### src/rtl/fifo_pkg.sv
// -----------------------------------------------------------------------------
// fifo_pkg
//
// Purpose
//   Shared types and helpers for the write side of the async FIFO subsystem.
//   The write arbiter and the round-robin picker import this package so that
//   the state encoding and the index-width rule stay identical everywhere.
//
// Contents
//   FIFO_DATA_WIDTH  default word width, matching the async FIFO default
//   arb_state_t      arbiter state encoding (IDLE, BURST)
//   idx_width()      bits needed to hold an index 0..n-1, never less than 1
// -----------------------------------------------------------------------------
package fifo_pkg;

  // Default word width of one FIFO entry.
  localparam int FIFO_DATA_WIDTH = 8;

  // IDLE: no owner, arbitration happens here.
  // BURST: one producer owns the write port.
  typedef enum logic [0:0] {
    IDLE  = 1'b0,
    BURST = 1'b1
  } arb_state_t;

  // Width of an index into a vector of n entries. A single-entry vector
  // still gets a 1-bit index so that ports never collapse to zero width.
  function automatic int idx_width(input int n);
    return (n > 1) ? $clog2(n) : 1;
  endfunction

endpackage

### src/rtl/fifo_write_arbiter_rr_pick.sv
// -----------------------------------------------------------------------------
// rr_pick
//
// Purpose
//   Purely combinational round-robin picker. Starting one position after the
//   pointer and wrapping around, it returns the first index whose request bit
//   is set. The pointer itself is checked last, so the previous winner has
//   the lowest priority on the next pick.
//   Kept generic so the read-side scheduler can reuse it unchanged.
//
// Ports
//   req      in   NUM_REQ   request vector, one bit per requester
//   ptr      in   PW        index of the previous winner
//   winner   out  PW        chosen index (0 when nothing is requesting)
//   any_req  out  1         at least one request bit is set
// -----------------------------------------------------------------------------
module rr_pick
  import fifo_pkg::*;
#(
  parameter  int NUM_REQ = 4,
  localparam int PW      = idx_width(NUM_REQ)
) (
  input  logic [NUM_REQ-1:0] req,
  input  logic [PW-1:0]      ptr,
  output logic [PW-1:0]      winner,
  output logic               any_req
);

  // Candidate index at a given distance past the pointer, wrapped into
  // the range 0..NUM_REQ-1. Works for non-power-of-two requester counts.
  function automatic logic [PW-1:0] cand(input logic [PW-1:0] base, input int off);
    return PW'((int'(base) + off) % NUM_REQ);
  endfunction

  // The scan runs from the farthest candidate back to the nearest one, so
  // the last matching assignment is the nearest requester after the pointer.
  // This avoids a "found" flag and gives a clean priority chain.
  always_comb begin
    winner  = '0;
    any_req = |req;
    for (int off = NUM_REQ; off >= 1; off--) begin
      if (req[cand(ptr, off)]) begin
        winner = cand(ptr, off);
      end
    end
  end

endmodule

### src/rtl/fifo_write_arbiter.sv
// -----------------------------------------------------------------------------
// fifo_write_arbiter
//
// Purpose
//   Shares the single write port of the async FIFO between NUM_REQ producers
//   living in the write clock domain. Ownership of the port is granted as a
//   burst, round-robin between producers. While a producer owns the port its
//   words go straight to the FIFO in the same cycle they are presented,
//   unless the FIFO reports full. A burst ends on the last word of a packet,
//   after MAX_BURST words, or after IDLE_TIMEOUT consecutive cycles in which
//   the owner presents nothing. A cut packet simply continues on that
//   producer's next grant.
//
// Ports
//   clk         in   1                    write-domain clock
//   rst         in   1                    asynchronous, active-high reset
//   req         in   NUM_REQ              producer i presents a valid word
//   req_data    in   NUM_REQ*DATA_WIDTH   word of producer i at [i*DATA_WIDTH +: DATA_WIDTH]
//   req_last    in   NUM_REQ              word of producer i ends its packet
//   ack         out  NUM_REQ              one-hot, word of producer i taken this cycle
//   fifo_full   in   1                    FIFO full, write-domain version
//   fifo_write  out  1                    FIFO write strobe
//   fifo_data   out  DATA_WIDTH           FIFO write data, zero when not writing
//   grant_id    out  GW                   current or most recent owner
//   busy        out  1                    a burst is in progress
//
// Notes
//   The write path is combinational from req/fifo_full to fifo_write/ack, so
//   fifo_full has to be the synchronous write-side flag of the FIFO.
// -----------------------------------------------------------------------------
module fifo_write_arbiter
  import fifo_pkg::*;
#(
  parameter  int DATA_WIDTH   = FIFO_DATA_WIDTH,
  parameter  int NUM_REQ      = 4,
  parameter  int MAX_BURST    = 4,
  parameter  int IDLE_TIMEOUT = 8,
  localparam int GW           = idx_width(NUM_REQ)
) (
  input  logic                          clk,
  input  logic                          rst,
  input  logic [NUM_REQ-1:0]            req,
  input  logic [NUM_REQ*DATA_WIDTH-1:0] req_data,
  input  logic [NUM_REQ-1:0]            req_last,
  output logic [NUM_REQ-1:0]            ack,
  input  logic                          fifo_full,
  output logic                          fifo_write,
  output logic [DATA_WIDTH-1:0]         fifo_data,
  output logic [GW-1:0]                 grant_id,
  output logic                          busy
);

  // Counter widths are just large enough to hold their terminal value.
  // Both counters are cleared on every exit, so neither ever wraps.
  localparam int BW = $clog2(MAX_BURST + 1);
  localparam int IW = $clog2(IDLE_TIMEOUT + 1);

  arb_state_t      state_q;
  logic [GW-1:0]   owner_q;
  logic [GW-1:0]   ptr_q;
  logic [BW-1:0]   beat_q;
  logic [IW-1:0]   idle_q;

  logic [GW-1:0]         pick_winner;
  logic                  pick_any;
  logic                  in_burst;
  logic                  owner_req;
  logic                  owner_last;
  logic [DATA_WIDTH-1:0] owner_data;
  logic                  xfer;
  logic                  beat_at_max;
  logic                  idle_at_limit;
  logic                  burst_done;
  logic                  timed_out;
  logic                  burst_exit;

  // The picker only matters in IDLE; its result is ignored during a burst,
  // which is what makes non-owner requests invisible while a grant is held.
  rr_pick #(
    .NUM_REQ (NUM_REQ)
  ) u_pick (
    .req     (req),
    .ptr     (ptr_q),
    .winner  (pick_winner),
    .any_req (pick_any)
  );

  // Select the owner's request, last flag and word. A word only moves when
  // the owner has one and the FIFO has room; a full FIFO stalls the burst
  // without counting as owner idleness.
  // The exit conditions are evaluated on the current counter values so the
  // decision lands on the same edge as the word that triggers it. The
  // last-word and max-burst cases share one exit term, so a word that is
  // both still causes only one rotation.
  always_comb begin
    in_burst      = (state_q == BURST);
    owner_req     = req[owner_q];
    owner_last    = req_last[owner_q];
    owner_data    = req_data[int'(owner_q)*DATA_WIDTH +: DATA_WIDTH];
    xfer          = in_burst & owner_req & ~fifo_full;
    beat_at_max   = (beat_q == BW'(MAX_BURST - 1));
    idle_at_limit = (idle_q == IW'(IDLE_TIMEOUT - 1));
    burst_done    = xfer & (owner_last | beat_at_max);
    timed_out     = in_burst & ~owner_req & idle_at_limit;
    burst_exit    = burst_done | timed_out;
  end

  // Main arbiter state. Reset parks the pointer at the highest index so the
  // first scan after reset starts at producer 0.
  // IDLE registers the picked producer as owner, which costs one bubble
  // cycle between bursts. BURST counts delivered words and idle cycles and
  // on exit hands priority past the outgoing owner by moving the pointer
  // onto it.
  always_ff @(posedge clk or posedge rst) begin
    if (rst) begin
      state_q <= IDLE;
      owner_q <= '0;
      ptr_q   <= GW'(NUM_REQ - 1);
      beat_q  <= '0;
      idle_q  <= '0;
    end else begin
      case (state_q)
        IDLE: begin
          if (pick_any) begin
            owner_q <= pick_winner;
            state_q <= BURST;
          end
        end
        BURST: begin
          if (burst_exit) begin
            state_q <= IDLE;
            ptr_q   <= owner_q;
            beat_q  <= '0;
            idle_q  <= '0;
          end else if (xfer) begin
            beat_q  <= beat_q + 1'b1;
            idle_q  <= '0;
          end else if (!owner_req) begin
            idle_q  <= idle_q + 1'b1;
          end
        end
        default: begin
          state_q <= IDLE;
        end
      endcase
    end
  end

  // FIFO-side outputs and the one-hot acknowledge follow xfer directly, so
  // the producer sees its word accepted in the very cycle it is written.
  // Data is forced to zero whenever no write happens to keep the bus quiet.
  always_comb begin
    ack          = '0;
    ack[owner_q] = xfer;
    fifo_write   = xfer;
    fifo_data    = xfer ? owner_data : '0;
  end

  // Status outputs come straight from registers.
  always_comb begin
    grant_id = owner_q;
    busy     = in_burst;
  end

endmodule

### config.mk
export PLATFORM = asap7
export DESIGN_NAME = fifo_write_arbiter
export DESIGN_NICKNAME = d
export VERILOG_FILES = /design/src/rtl/fifo_pkg.sv /design/src/rtl/fifo_write_arbiter_rr_pick.sv /design/src/rtl/fifo_write_arbiter.sv
export SDC_FILE = /design/constraint.sdc
export NUM_CORES = 1
export LEC_CHECK = 0
export CORE_UTILIZATION = 40
export CORNER = TC
export CTS_CLUSTER_SIZE = 28
export DETAILED_ROUTE_END_ITERATION = 6
export DONT_BUFFER_PORTS = 1
export PLACE_DENSITY = 0.66
export RECOVER_POWER = 100
export SYNTH_ARGS = -nofsm -noshare
export SYNTH_HDL_FRONTEND = slang
export SYNTH_SLANG_ARGS = --single-unit
### constraint.sdc
# times in ps, capacitances in fF
create_clock -name clk -period 220 [get_ports clk]
set_clock_uncertainty 10 [all_clocks]
set_input_delay 11 -clock clk [delete_from_list [all_inputs] [get_ports clk]]
set_output_delay 11 -clock clk [all_outputs]
set_load 2 [all_outputs]
==> results of run 1 <==
state kept, by name, summed over array words and instances (netlist names):
signal,cells
busy,1
grant_id,2
beat_q,3
idle_q,4
ptr_q,2
worst max-delay path by stage:
stage / start / to / slack [ps] / depth (start not counted)
finish: grant_id[1] / ack[1] / -70 / 7
global route: grant_id[1] / ack[1] / -76 / 7
CTS: grant_id[1] / ack[1] / -65 / 7
detailed placement: grant_id[1] / idle_q[1] / -74 / 5
global placement: grant_id[1] / idle_q[1] / -68 / 5
floorplan: grant_id[1] / fifo_data[2] / -31 / 6
worst max-delay path: stages (launching register included):
cell and delay, ps:
DFFASRHQNx1 65, BUFx6f 26, AND2x4 20, AO211x2 28, NAND3x2 26, INVx5 14, BUFx3 22, AND3x1 22
kinds of logic (layout without fill, tap and decap cells):
kind of cell	after synthesis	after routing	share of synthesized area, %
AOI/OAI and AO/OA	54	54	33.9
xor gates and xnor gates	1	1	0.890
buffers and inverters	27	71	10.6
DFF	12	12	25.2
other	1	12	0.243
and+or+nand+nor	57	57	29.1
layout make-up:
type,count,area share [%]
Tie cell,12,2.19
Timing Repair inverter,1,0.304
Inverter,17,3.65
Tap cell,48,5.84
Timing Repair Buffer,49,19.0
Sequential cell,12,19.0
Multi-Input combinational cell,112,48.5
Clock buffer,4,1.64
power by group:
part / internal, mW / leakage [nW] / switching [mW]
logic: 0.319 / 17.2 / 0.256
clock network: 0.0291 / 0.443 / 0.0231
registers: 0.0980 / 2.04 / 0.0218
placed cells by master, fill, tap and decap left out, types with 3 or more instances in the layout:
master	count
DFFASRHQNx1	12
BUFx2	17
TIEHIx1	12
OR3x1	5
AND3x2	3
AND2x2	17
BUFx6f	8
AND3x1	9
OR2x2	10
OAI21x1	3
INVx1	14
OA211x2	15
NOR2x1	4
OA21x2	6
BUFx3	27
AO21x1	21
NAND2x1	4
AO211x2	3
routing by layer:
| metal | global-route usage (%) | up-vias | wire length, um | share of wire, % |
|---|---|---|---|---|
| M7 | 0 | - | 0 | 0 |
| M6 | 0 | 0 | 0 | 0 |
| M5 | 3.25 | 0 | 31 | 7.1 |
| M4 | 3.32 | 42 | 44 | 10 |
| M3 | 14.8 | 108 | 216 | 49 |
| M2 | 13.2 | 832 | 145 | 33 |
| M1 | - | 625 | - | - |
timing repair:
| item | CTS | global route |
|---|---|---|
| endpoints found under the setup margin | 23 | 24 |
| pin swaps | 11 | 8 |
| endpoints found under the hold margin | 17 | 0 |
| gates cloned | 2 | 0 |
| gates resized for setup | 14 | 1 |
| hold buffers | 13 | 0 |
| setup buffers | 13 | 1 |
per-stage QoR:
stage / std cells / hold WS (ps) / utilization [%]
2_1_floorplan: 163 / 5.80 / -
3_3_place_gp: 222 / 11.7 / 48.3
3_5_place_dp: 222 / 12.5 / 48.3
4_1_cts: 254 / 1.15 / 55.5
5_1_grt: 255 / 2.38 / 55.7
6_report: 255 / 3.19 / 55.7
==> summary.md, run 1 <==
| Metric | Value |
|---|---|
| Final Max Tran Viols | `0` |
| Period utilisation layout | `132%` |
| Gpl congestion | `approximately 0.53` |
| Max Fclk | `approximately 3.4 GHz` |
| Failing checks | `setup timing` |
| Worst reg-to-reg setup slack | `-63 ps` |
| Status | `finished with violations` |
| TritonCTS Sinks | `12` |
| Post-DR wirelength/cell | `around 1.7 um` |
| CP Max Fanout | `7` |
| Routed vias | `1,607` |
| I/O pin count | `slightly below 60` |
| Static Leak | `approximately 20 nW` |
| Post-Route WL | `438 um` |
| DR vias/cell | `6.30` |
| Die width | `8.71 um` |
| # DRC | `0` |
| WHS Endpoint | `busy` |
| FF+latch area | `approximately 4.5 um2` |
| Detail Route Antenna Nets | `0` |
| Worst setup EP type | `output pin` |
| R2R cell count | `8` |
| Final HPWL DP | `around 320 um` |
| Syn Inst Count | `~150` |
| CTS Buf Count | `3` |
| Fin area | `24.0 um2` |
| Final #Nets | `251` |
| Initial core utilization | `a little over two fifths` |
| R2r endpoint | `beat_q[0]` |
| Yosys reg bits | `12` |
| Row count | `24` |
| CTS tree | `done` |
| First-pass GRT wire length | `about 700 um` |
| Yosys warns | `1` |
| Pwr Density | `roughly 31,000 nW/um2` |
| RSZ-0062 raised after global routing | `true` |
| Count of cell types in the netlist | `29` |
| Fin. Hold Viols | `0` |
| Commonest cells in the netlist | `AO21x1, AND2x2, OA211x2` |
| Multi-input gate area | `about 12 um2` |
| Placed cell area | `20.8 um2` |
| Fillers | `approximately 220` |
| Die outline area | `around 76 um2` |
| Primary FF master, synth | `DFFASRHQNx1` |
| Largest net degree at the start of global routing | `13` |
| CTS root buf | `BUFx2` |
| Worst Hold Launch | `req[0]` |
| Setup tns final | `-1388 ps` |
| Max Cap Viol | `0` |
| Worst-Margin Slew | `about 58 ps` |
| CP Launch Type | `register` |
| Drt first pass iters | `3` |
| Synth top area share | `between 20% and 30%` |
| Synthesized area | `roughly 18 um2` |
| Slew margin rel. | `between 80% and 90%` |
| Hold/Removal Path Class | `in2reg` |
| # port buffers | `0` |
| H-tree depth | `1` |
| GRT overflow | `0` |
| Area leader, netlist | `DFFASRHQNx1` |
| CP Class | `reg2out` |
| Share of post-route cells with drive strength above 1 | `56.5%` |
| Post-synthesis sequential area ratio | `25.2%` |
| WP data arrival | `~270 ps` |
| Syn-to-layout area delta | `33.1%` |
| Fin crit period | `between 200 and 300 ps` |
| Hold path depth | `2` |
| GRT Overall Usage | `about 7.1%` |
| Req. time, crit path | `between 150 and 200 ps` |
| Avg Inst Size Synth | `between 0.1 and 0.15 um2` |
| Synth area leaders | `DFFASRHQNx1, AO21x1, OA211x2, AND2x2, AND3x1` |
| Fin worst setup slack | `-70.0 ps` |
| Vias in the first global route | `1,604` |
| Clk slew on worst S/H paths | `between 20 and 25 ps` |
| Post-synth ARST share | `100%` |
| Final setup violation count | `23` |
| Number of diodes | `0` |
| Clock tree buffer depth | `2` |
| Starting DRT DRC Count | `28` |
| Clock latency on the worst-skew pair | `42 ps` |
| Most common cell in the synthesized netlist | `AO21x1` |
| Peak supply drop | `roughly 0.0050 V` |
| Area of the core | `43.0 um2` |
| Die Height | `8.71 um` |
| Worst r2r src | `grant_id[1]` |
| Pwr Total | `around 0.75 mW` |
| Place WS | `-73.9 ps` |
Note: power is estimated with default switching activity, not from simulation.
==> inputs of run 2 (changes only) <==
PLACE_DENSITY = 0.64   (was 0.66)
==> summary.md, run 2 (synthesis gave the netlist of run 1 again) <==
| Metric | Value |
|---|---|
| Status | `finished with violations (unchanged)` |
| Failing checks | `setup timing (unchanged)` |
| Largest reg by FF count | `idle_q (unchanged)` |
| R2R cell count | `8 (unchanged)` |
| Top flop regs | `idle_q (4), beat_q (3) (unchanged)` |
| Gpl congestion | `0.539 (was 0.528)` |
| Period utilisation layout | `132% (about the same)` |
| Row count | `24 (unchanged)` |
| Routed vias | `1,610 (was 1,607)` |
| WHS Endpoint | `idle_q[2] (was busy)` |
| CP Max Fanout | `6 (was 7)` |
| Post-Place Cells | `225 (was 222)` |
| First-pass GRT wire length | `696 um (was 700 um)` |
| CTS root buf | `BUFx2 (unchanged)` |
| FF+latch area | `4.55 um2 (unchanged)` |
| Setup tns final | `-1418 ps (was -1388 ps)` |
| Detail Route Antenna Nets | `0 (unchanged)` |
| Initial core utilization | `41.9% (unchanged)` |
| Static Leak | `18.9 nW (was 19.7 nW)` |
| Largest register FFs | `4 (unchanged)` |
| GRT Overall Usage | `7.05% (was 7.10%)` |
| Final Max Tran Viols | `0 (unchanged)` |
| H-tree depth | `1 (unchanged)` |
| Worst path cell trace | `BUFx3, AND2x4, AO211x2, NAND3x2, INVx3, OA211x2 (was BUFx6f, AND2x4, AO211x2, NAND3x2, INVx5, BUFx3, AND3x1)` |
| Peak supply drop | `0.00502 V (was 0.00497 V)` |
| Most frequent cells in the layout | `BUFx3, AO21x1, BUFx2 (was BUFx3, AO21x1, AND2x2, BUFx2, OA211x2)` |
| Pwr Total | `0.719 mW (was 0.747 mW)` |
| R2r endpoint | `ptr_q[1] (was beat_q[0])` |
| Area of the core | `43.0 um2 (unchanged)` |
| Clock tree buffer depth | `2 (unchanged)` |
| Fillers | `227 (was 218)` |
| Worst setup EP type | `output pin (unchanged)` |
| Largest net degree at the start of global routing | `15 (was 13)` |
| I/O pin count | `59 (unchanged)` |
| CP Launch Type | `register (unchanged)` |
| Number of diodes | `0 (unchanged)` |
| Max Cap Viol | `0 (unchanged)` |
| Hold/Removal Path Class | `in2reg (unchanged)` |
| Final #Nets | `246 (was 251)` |
| RSZ-0062 raised after global routing | `true (unchanged)` |
| GRT overflow | `0 (unchanged)` |
| M3 WL | `201 um (was 216 um)` |
| Syn-to-layout area delta | `30.1% (was 33.1%)` |
| DR vias/cell | `6.44 (was 6.30)` |
| Final hold slack | `2.11 ps (was 3.19 ps)` |
| Die Height | `8.71 um (unchanged)` |
| Clock latency on the worst-skew pair | `41 ps (was 42 ps)` |
| Fin. Hold Viols | `0 (unchanged)` |
| TritonCTS Sinks | `12 (unchanged)` |
| Pwr Density | `30,700 nW/um2 (was 31,100 nW/um2)` |
| Hold path depth | `4 (was 2)` |
| Post-Route WL | `425 um (was 438 um)` |
| Final setup violation count | `23 (unchanged)` |
| CTS tree | `done (unchanged)` |
| Fin worst setup slack | `-71.0 ps (was -70.0 ps)` |
| Highest metal used | `M5 (unchanged)` |
| # port buffers | `0 (unchanged)` |
| Slew margin rel. | `82.2% (was 81.9%)` |
| WP data arrival | `270 ps (was 269 ps)` |
| Starting DRT DRC Count | `18 (was 28)` |
| M2 Wirelength | `138 um (was 145 um)` |
| Multi-input gate area | `11.7 um2 (was 11.6 um2)` |
| Clk slew on worst S/H paths | `24 ps (was 25 ps)` |
| Post-DR wirelength/cell | `1.70 um (was 1.72 um)` |
| Die outline area | `75.9 um2 (unchanged)` |
| Final HPWL DP | `336 um (was 323 um)` |
| Worst reg-to-reg setup slack | `-68 ps (was -63 ps)` |
| Max Fclk | `3.44 GHz (was 3.45 GHz)` |
| Filler-free cell count of the finished design | `250 (was 255)` |
| Worst r2r src | `grant_id[1] (unchanged)` |
| Req. time, crit path | `199 ps (about the same)` |
| Vias in the first global route | `1,637 (was 1,604)` |
| Commonest non-fill, non-tap cell in the layout | `BUFx3 (unchanged)` |
| Fin crit period | `291 ps (was 290 ps)` |
| Die width | `8.71 um (unchanged)` |
| Drt first pass iters | `4 (was 3)` |
| Slowest cell delay on critical path | `63 ps (was 65 ps)` |
| CP Class | `reg2out (unchanged)` |
| Worst Hold Launch | `fifo_full (was req[0])` |
| Crit-path slowest cell | `DFFASRHQNx1 (unchanged)` |
| Routed wl M4 | `52 um (was 44 um)` |
| # DRC | `0 (unchanged)` |
| Worst-Margin Slew | `57.0 ps (was 57.9 ps)` |
| CTS Buf Count | `3 (unchanged)` |
| Share of post-route cells with drive strength above 1 | `55.9% (was 56.5%)` |
run 2: worst max-delay path by stage:
| stage | startpoint | end | slack (ps) | cells after the start |
|---|---|---|---|---|
| 2_1_floorplan | grant_id[1] | fifo_data[2] | -31 | 6 |
| 3_3_place_gp | grant_id[1] | idle_q[1] | -41 | 6 |
| 3_5_place_dp | grant_id[1] | idle_q[1] | -44 | 6 |
| 4_1_cts | grant_id[1] | fifo_data[6] | -71 | 6 |
| 5_1_grt | grant_id[1] | ack[2] | -81 | 7 |
| 6_report | grant_id[1] | fifo_data[6] | -71 | 6 |
run 2: critical path: cells and delay by family, from the launching register on:
| kind | cells | cell delay, ps |
|---|---|---|
| AO/OA/AOI/OAI | 2 | 70 |
| buffers and inverters | 2 | 45 |
| flip-flops | 1 | 63 |
| AND/OR/NAND/NOR | 2 | 48 |
run 2: per-layer routing:
layer  track usage (%)  vias to the layer above
M1                   -                      615
M2                13.7                      821
M3                13.8                      133
M4                3.22                       41
M5                3.76                        0
M6                   0                        0
M7                   0                        -
run 2: where the power goes:
| part | internal [mW] | leakage (nW) | switching (mW) |
|---|---|---|---|
| clock network | 0.0291 | 0.443 | 0.0218 |
| logic | 0.298 | 16.4 | 0.251 |
| registers | 0.0980 | 2.04 | 0.0214 |
run 2: what timing repair did:
item | in CTS | in global routing
pin swaps | 4 | 9
endpoints found under the setup margin | 23 | 24
setup buffers | 7 | 0
cloned | 1 | 0
hold buffers | 13 | 0
resized for setup | 8 | 5
endpoints found under the hold margin | 16 | 0
run 2: cell type report:
class,instances,share of cell area (%)
well taps,48,5.97
repair inverters,1,0.311
multi-input cells,112,49.8
inverters,17,3.73
tie cells,12,2.24
clock buffers,4,1.68
flip-flops and latches,12,19.4
repair buffers,44,16.9
run 2: through the flow:
stage | utilization (%) | cell area (um2) | setup WS [ps]
2_1_floorplan | - | 18.5 | -31.1
3_3_place_gp | 48.9 | 21.1 | -41.1
3_5_place_dp | 48.9 | 21.1 | -44.3
4_1_cts | 54.2 | 23.3 | -71.1
5_1_grt | 54.5 | 23.4 | -80.8
6_report | 54.5 | 23.4 | -71.0
==> inputs of run 3 (changes only) <==
RECOVER_POWER = 25   (was 100)
==> summary.md, run 3 (synthesis gave the netlist of run 1 again) <==
| Metric | Value |
|---|---|
| Status | `finished with violations (unchanged)` |
| Failing checks | `setup timing (unchanged)` |
| Max Fclk | `3.44 GHz (about the same)` |
| WP data arrival | `270 ps (about the same)` |
| Clock latency on the worst-skew pair | `41 ps (about the same)` |
| Vias in the first global route | `1,637 (unchanged)` |
| Commonest non-fill, non-tap cell in the layout | `BUFx3 (unchanged)` |
| Final Max Tran Viols | `0 (unchanged)` |
| CTS tree | `done (unchanged)` |
| Post-Place Cells | `225 (unchanged)` |
| Drt first pass iters | `4 (unchanged)` |
| Post-DR wirelength/cell | `1.70 um (unchanged)` |
| Largest register FFs | `4 (unchanged)` |
| Share of post-route cells with drive strength above 1 | `55.9% (unchanged)` |
| DR vias/cell | `6.43 (was 6.44)` |
| Final HPWL DP | `336 um (unchanged)` |
| Req. time, crit path | `199 ps (about the same)` |
| CTS root buf | `BUFx2 (unchanged)` |
| I/O pin count | `59 (unchanged)` |
| Placed cell area | `21.1 um2 (unchanged)` |
| Max Cap Viol | `0 (unchanged)` |
| GRT Overall Usage | `7.05% (unchanged)` |
| GRT overflow | `0 (unchanged)` |
| First-pass GRT wire length | `696 um (unchanged)` |
| Clk slew on worst S/H paths | `24 ps (about the same)` |
| Pwr Density | `30,800 nW/um2 (was 30,700 nW/um2)` |
| Syn-to-layout area delta | `30.3% (was 30.1%)` |
| Filler-free cell count of the finished design | `250 (unchanged)` |
| CTS Buf Count | `3 (unchanged)` |
| Area of the core | `43.0 um2 (unchanged)` |
| Hold/Removal Path Class | `in2reg (unchanged)` |
| Die outline area | `75.9 um2 (unchanged)` |
| Number of diodes | `0 (unchanged)` |
| CP Class | `reg2out (unchanged)` |
| Top flop regs | `idle_q (4), beat_q (3) (unchanged)` |
| # DRC | `0 (unchanged)` |
| Initial core utilization | `41.9% (unchanged)` |
| Routed wl M4 | `52 um (unchanged)` |
| Largest reg by FF count | `idle_q (unchanged)` |
| Fin. Hold Viols | `0 (unchanged)` |
| Static Leak | `19.0 nW (was 18.9 nW)` |
| Detail Route Antenna Nets | `0 (unchanged)` |
| Final #Nets | `246 (unchanged)` |
| Slowest cell delay on critical path | `64 ps (was 63 ps)` |
| Final setup violation count | `23 (unchanged)` |
| Gpl congestion | `0.539 (unchanged)` |
| Starting DRT DRC Count | `18 (unchanged)` |
| M3 WL | `201 um (unchanged)` |
| Clock tree buffer depth | `2 (unchanged)` |
| Cell family with most CP delay | `compound AO/OA/AOI/OAI gates (unchanged)` |
| Die Height | `8.71 um (unchanged)` |
| Fin area | `23.5 um2 (was 23.4 um2)` |
| RSZ-0062 raised after global routing | `true (unchanged)` |
| Crit-path slowest cell | `DFFASRHQNx1 (unchanged)` |
| # port buffers | `0 (unchanged)` |
| H-tree depth | `1 (unchanged)` |
| Routed vias | `1,608 (was 1,610)` |
| Period utilisation layout | `132% (about the same)` |
| Peak supply drop | `0.00512 V (was 0.00502 V)` |
| Largest net degree at the start of global routing | `15 (unchanged)` |
| Worst setup EP type | `output pin (unchanged)` |
| TritonCTS Sinks | `12 (unchanged)` |
| CP Max Fanout | `6 (unchanged)` |
| Slew margin rel. | `82.2% (about the same)` |
| Row count | `24 (unchanged)` |
| Worst-Margin Slew | `57.0 ps (about the same)` |
| CP Launch Type | `register (unchanged)` |
| Worst path cell trace | `BUFx3, AND2x4, AO211x2, NAND3x2, INVx3, OA211x2 (unchanged)` |
| Most frequent cells in the layout | `BUFx3, AO21x1, AND2x2, BUFx2, OA211x2 (was BUFx3, AO21x1, BUFx2)` |
| Post-Route WL | `425 um (unchanged)` |
| CP Buf/Inv Count | `2 (unchanged)` |
| Fin crit period | `291 ps (about the same)` |
| Fin worst setup slack | `-71.1 ps (was -71.0 ps)` |
| M2 Wirelength | `138 um (unchanged)` |
| Die width | `8.71 um (unchanged)` |
| Setup tns final | `-1421 ps (was -1418 ps)` |
[run 3: through the flow]
step | hold WS [ps] | power (mW) | util, % | worst slack, ps
floorplan | 5.80 | 0.538 | - | -31.1
global placement | 11.6 | 0.612 | 48.9 | -41.1
detailed placement | 12.7 | 0.622 | 48.9 | -44.3
CTS | 1.27 | 0.716 | 54.2 | -71.1
global route | 1.63 | 0.749 | 54.5 | -80.8
finish | 2.14 | 0.722 | 54.5 | -71.1
[run 3: final timing paths]
check                       startpoint            to  slack, ps  cells past startpoint
max                        grant_id[1]  fifo_data[6]        -71                      6
min                          fifo_full     idle_q[2]          2                      4
max reg2reg                grant_id[1]      ptr_q[1]        -68                      8
min reg2reg                  idle_q[3]     idle_q[3]         55                      2
max in group asynchronous          rst      ptr_q[1]        144                      5
min in group asynchronous          rst     beat_q[1]         16                      5
[run 3: cell type report]
| type | instances | area, um2 |
|---|---|---|
| fill | 225 | 19.6 |
| tie | 12 | 0.525 |
| clock buffer | 4 | 0.394 |
| timing repair buffer | 44 | 3.98 |
| tap | 48 | 1.40 |
| timing repair inverter | 1 | 0.0729 |
| multi-input combinational | 112 | 11.7 |
| inverter | 17 | 0.875 |
| sequential | 12 | 4.55 |
[run 3: repair_timing]
action	CTS	global route
endpoints found under the hold margin	16	0
hold buffers	13	0
gates resized for setup	8	5
cloned	1	0
endpoints found under the setup margin	23	24
setup buffers	7	0
pin swaps	4	9
[run 3: worst reg2reg max path: stages (launching register included)]
cell,delay [ps]
DFFASRHQNx1,64
BUFx3,29
AND2x4,21
AO211x2,27
BUFx3,22
BUFx6f,16
AO211x2,30
OA211x2,40
AOI21x1,14
[run 3: metal layers]
| metal | vias to the layer above | global-route usage, % | part of all wire (%) |
|---|---|---|---|
| M1 | 615 | - | - |
| M2 | 821 | 13.7 | 32 |
| M3 | 131 | 13.8 | 47 |
| M4 | 41 | 3.22 | 12 |
| M5 | 0 | 3.76 | 7.8 |
| M6 | 0 | 0 | 0 |
| M7 | - | 0 | 0 |
[run 3: where the power goes]
group | leakage, nW | switching (mW) | internal (mW)
clock | 0.443 | 0.0218 | 0.0291
sequential | 2.04 | 0.0214 | 0.0980
combinational | 16.5 | 0.252 | 0.300
total | 19.0 | 0.295 | 0.427
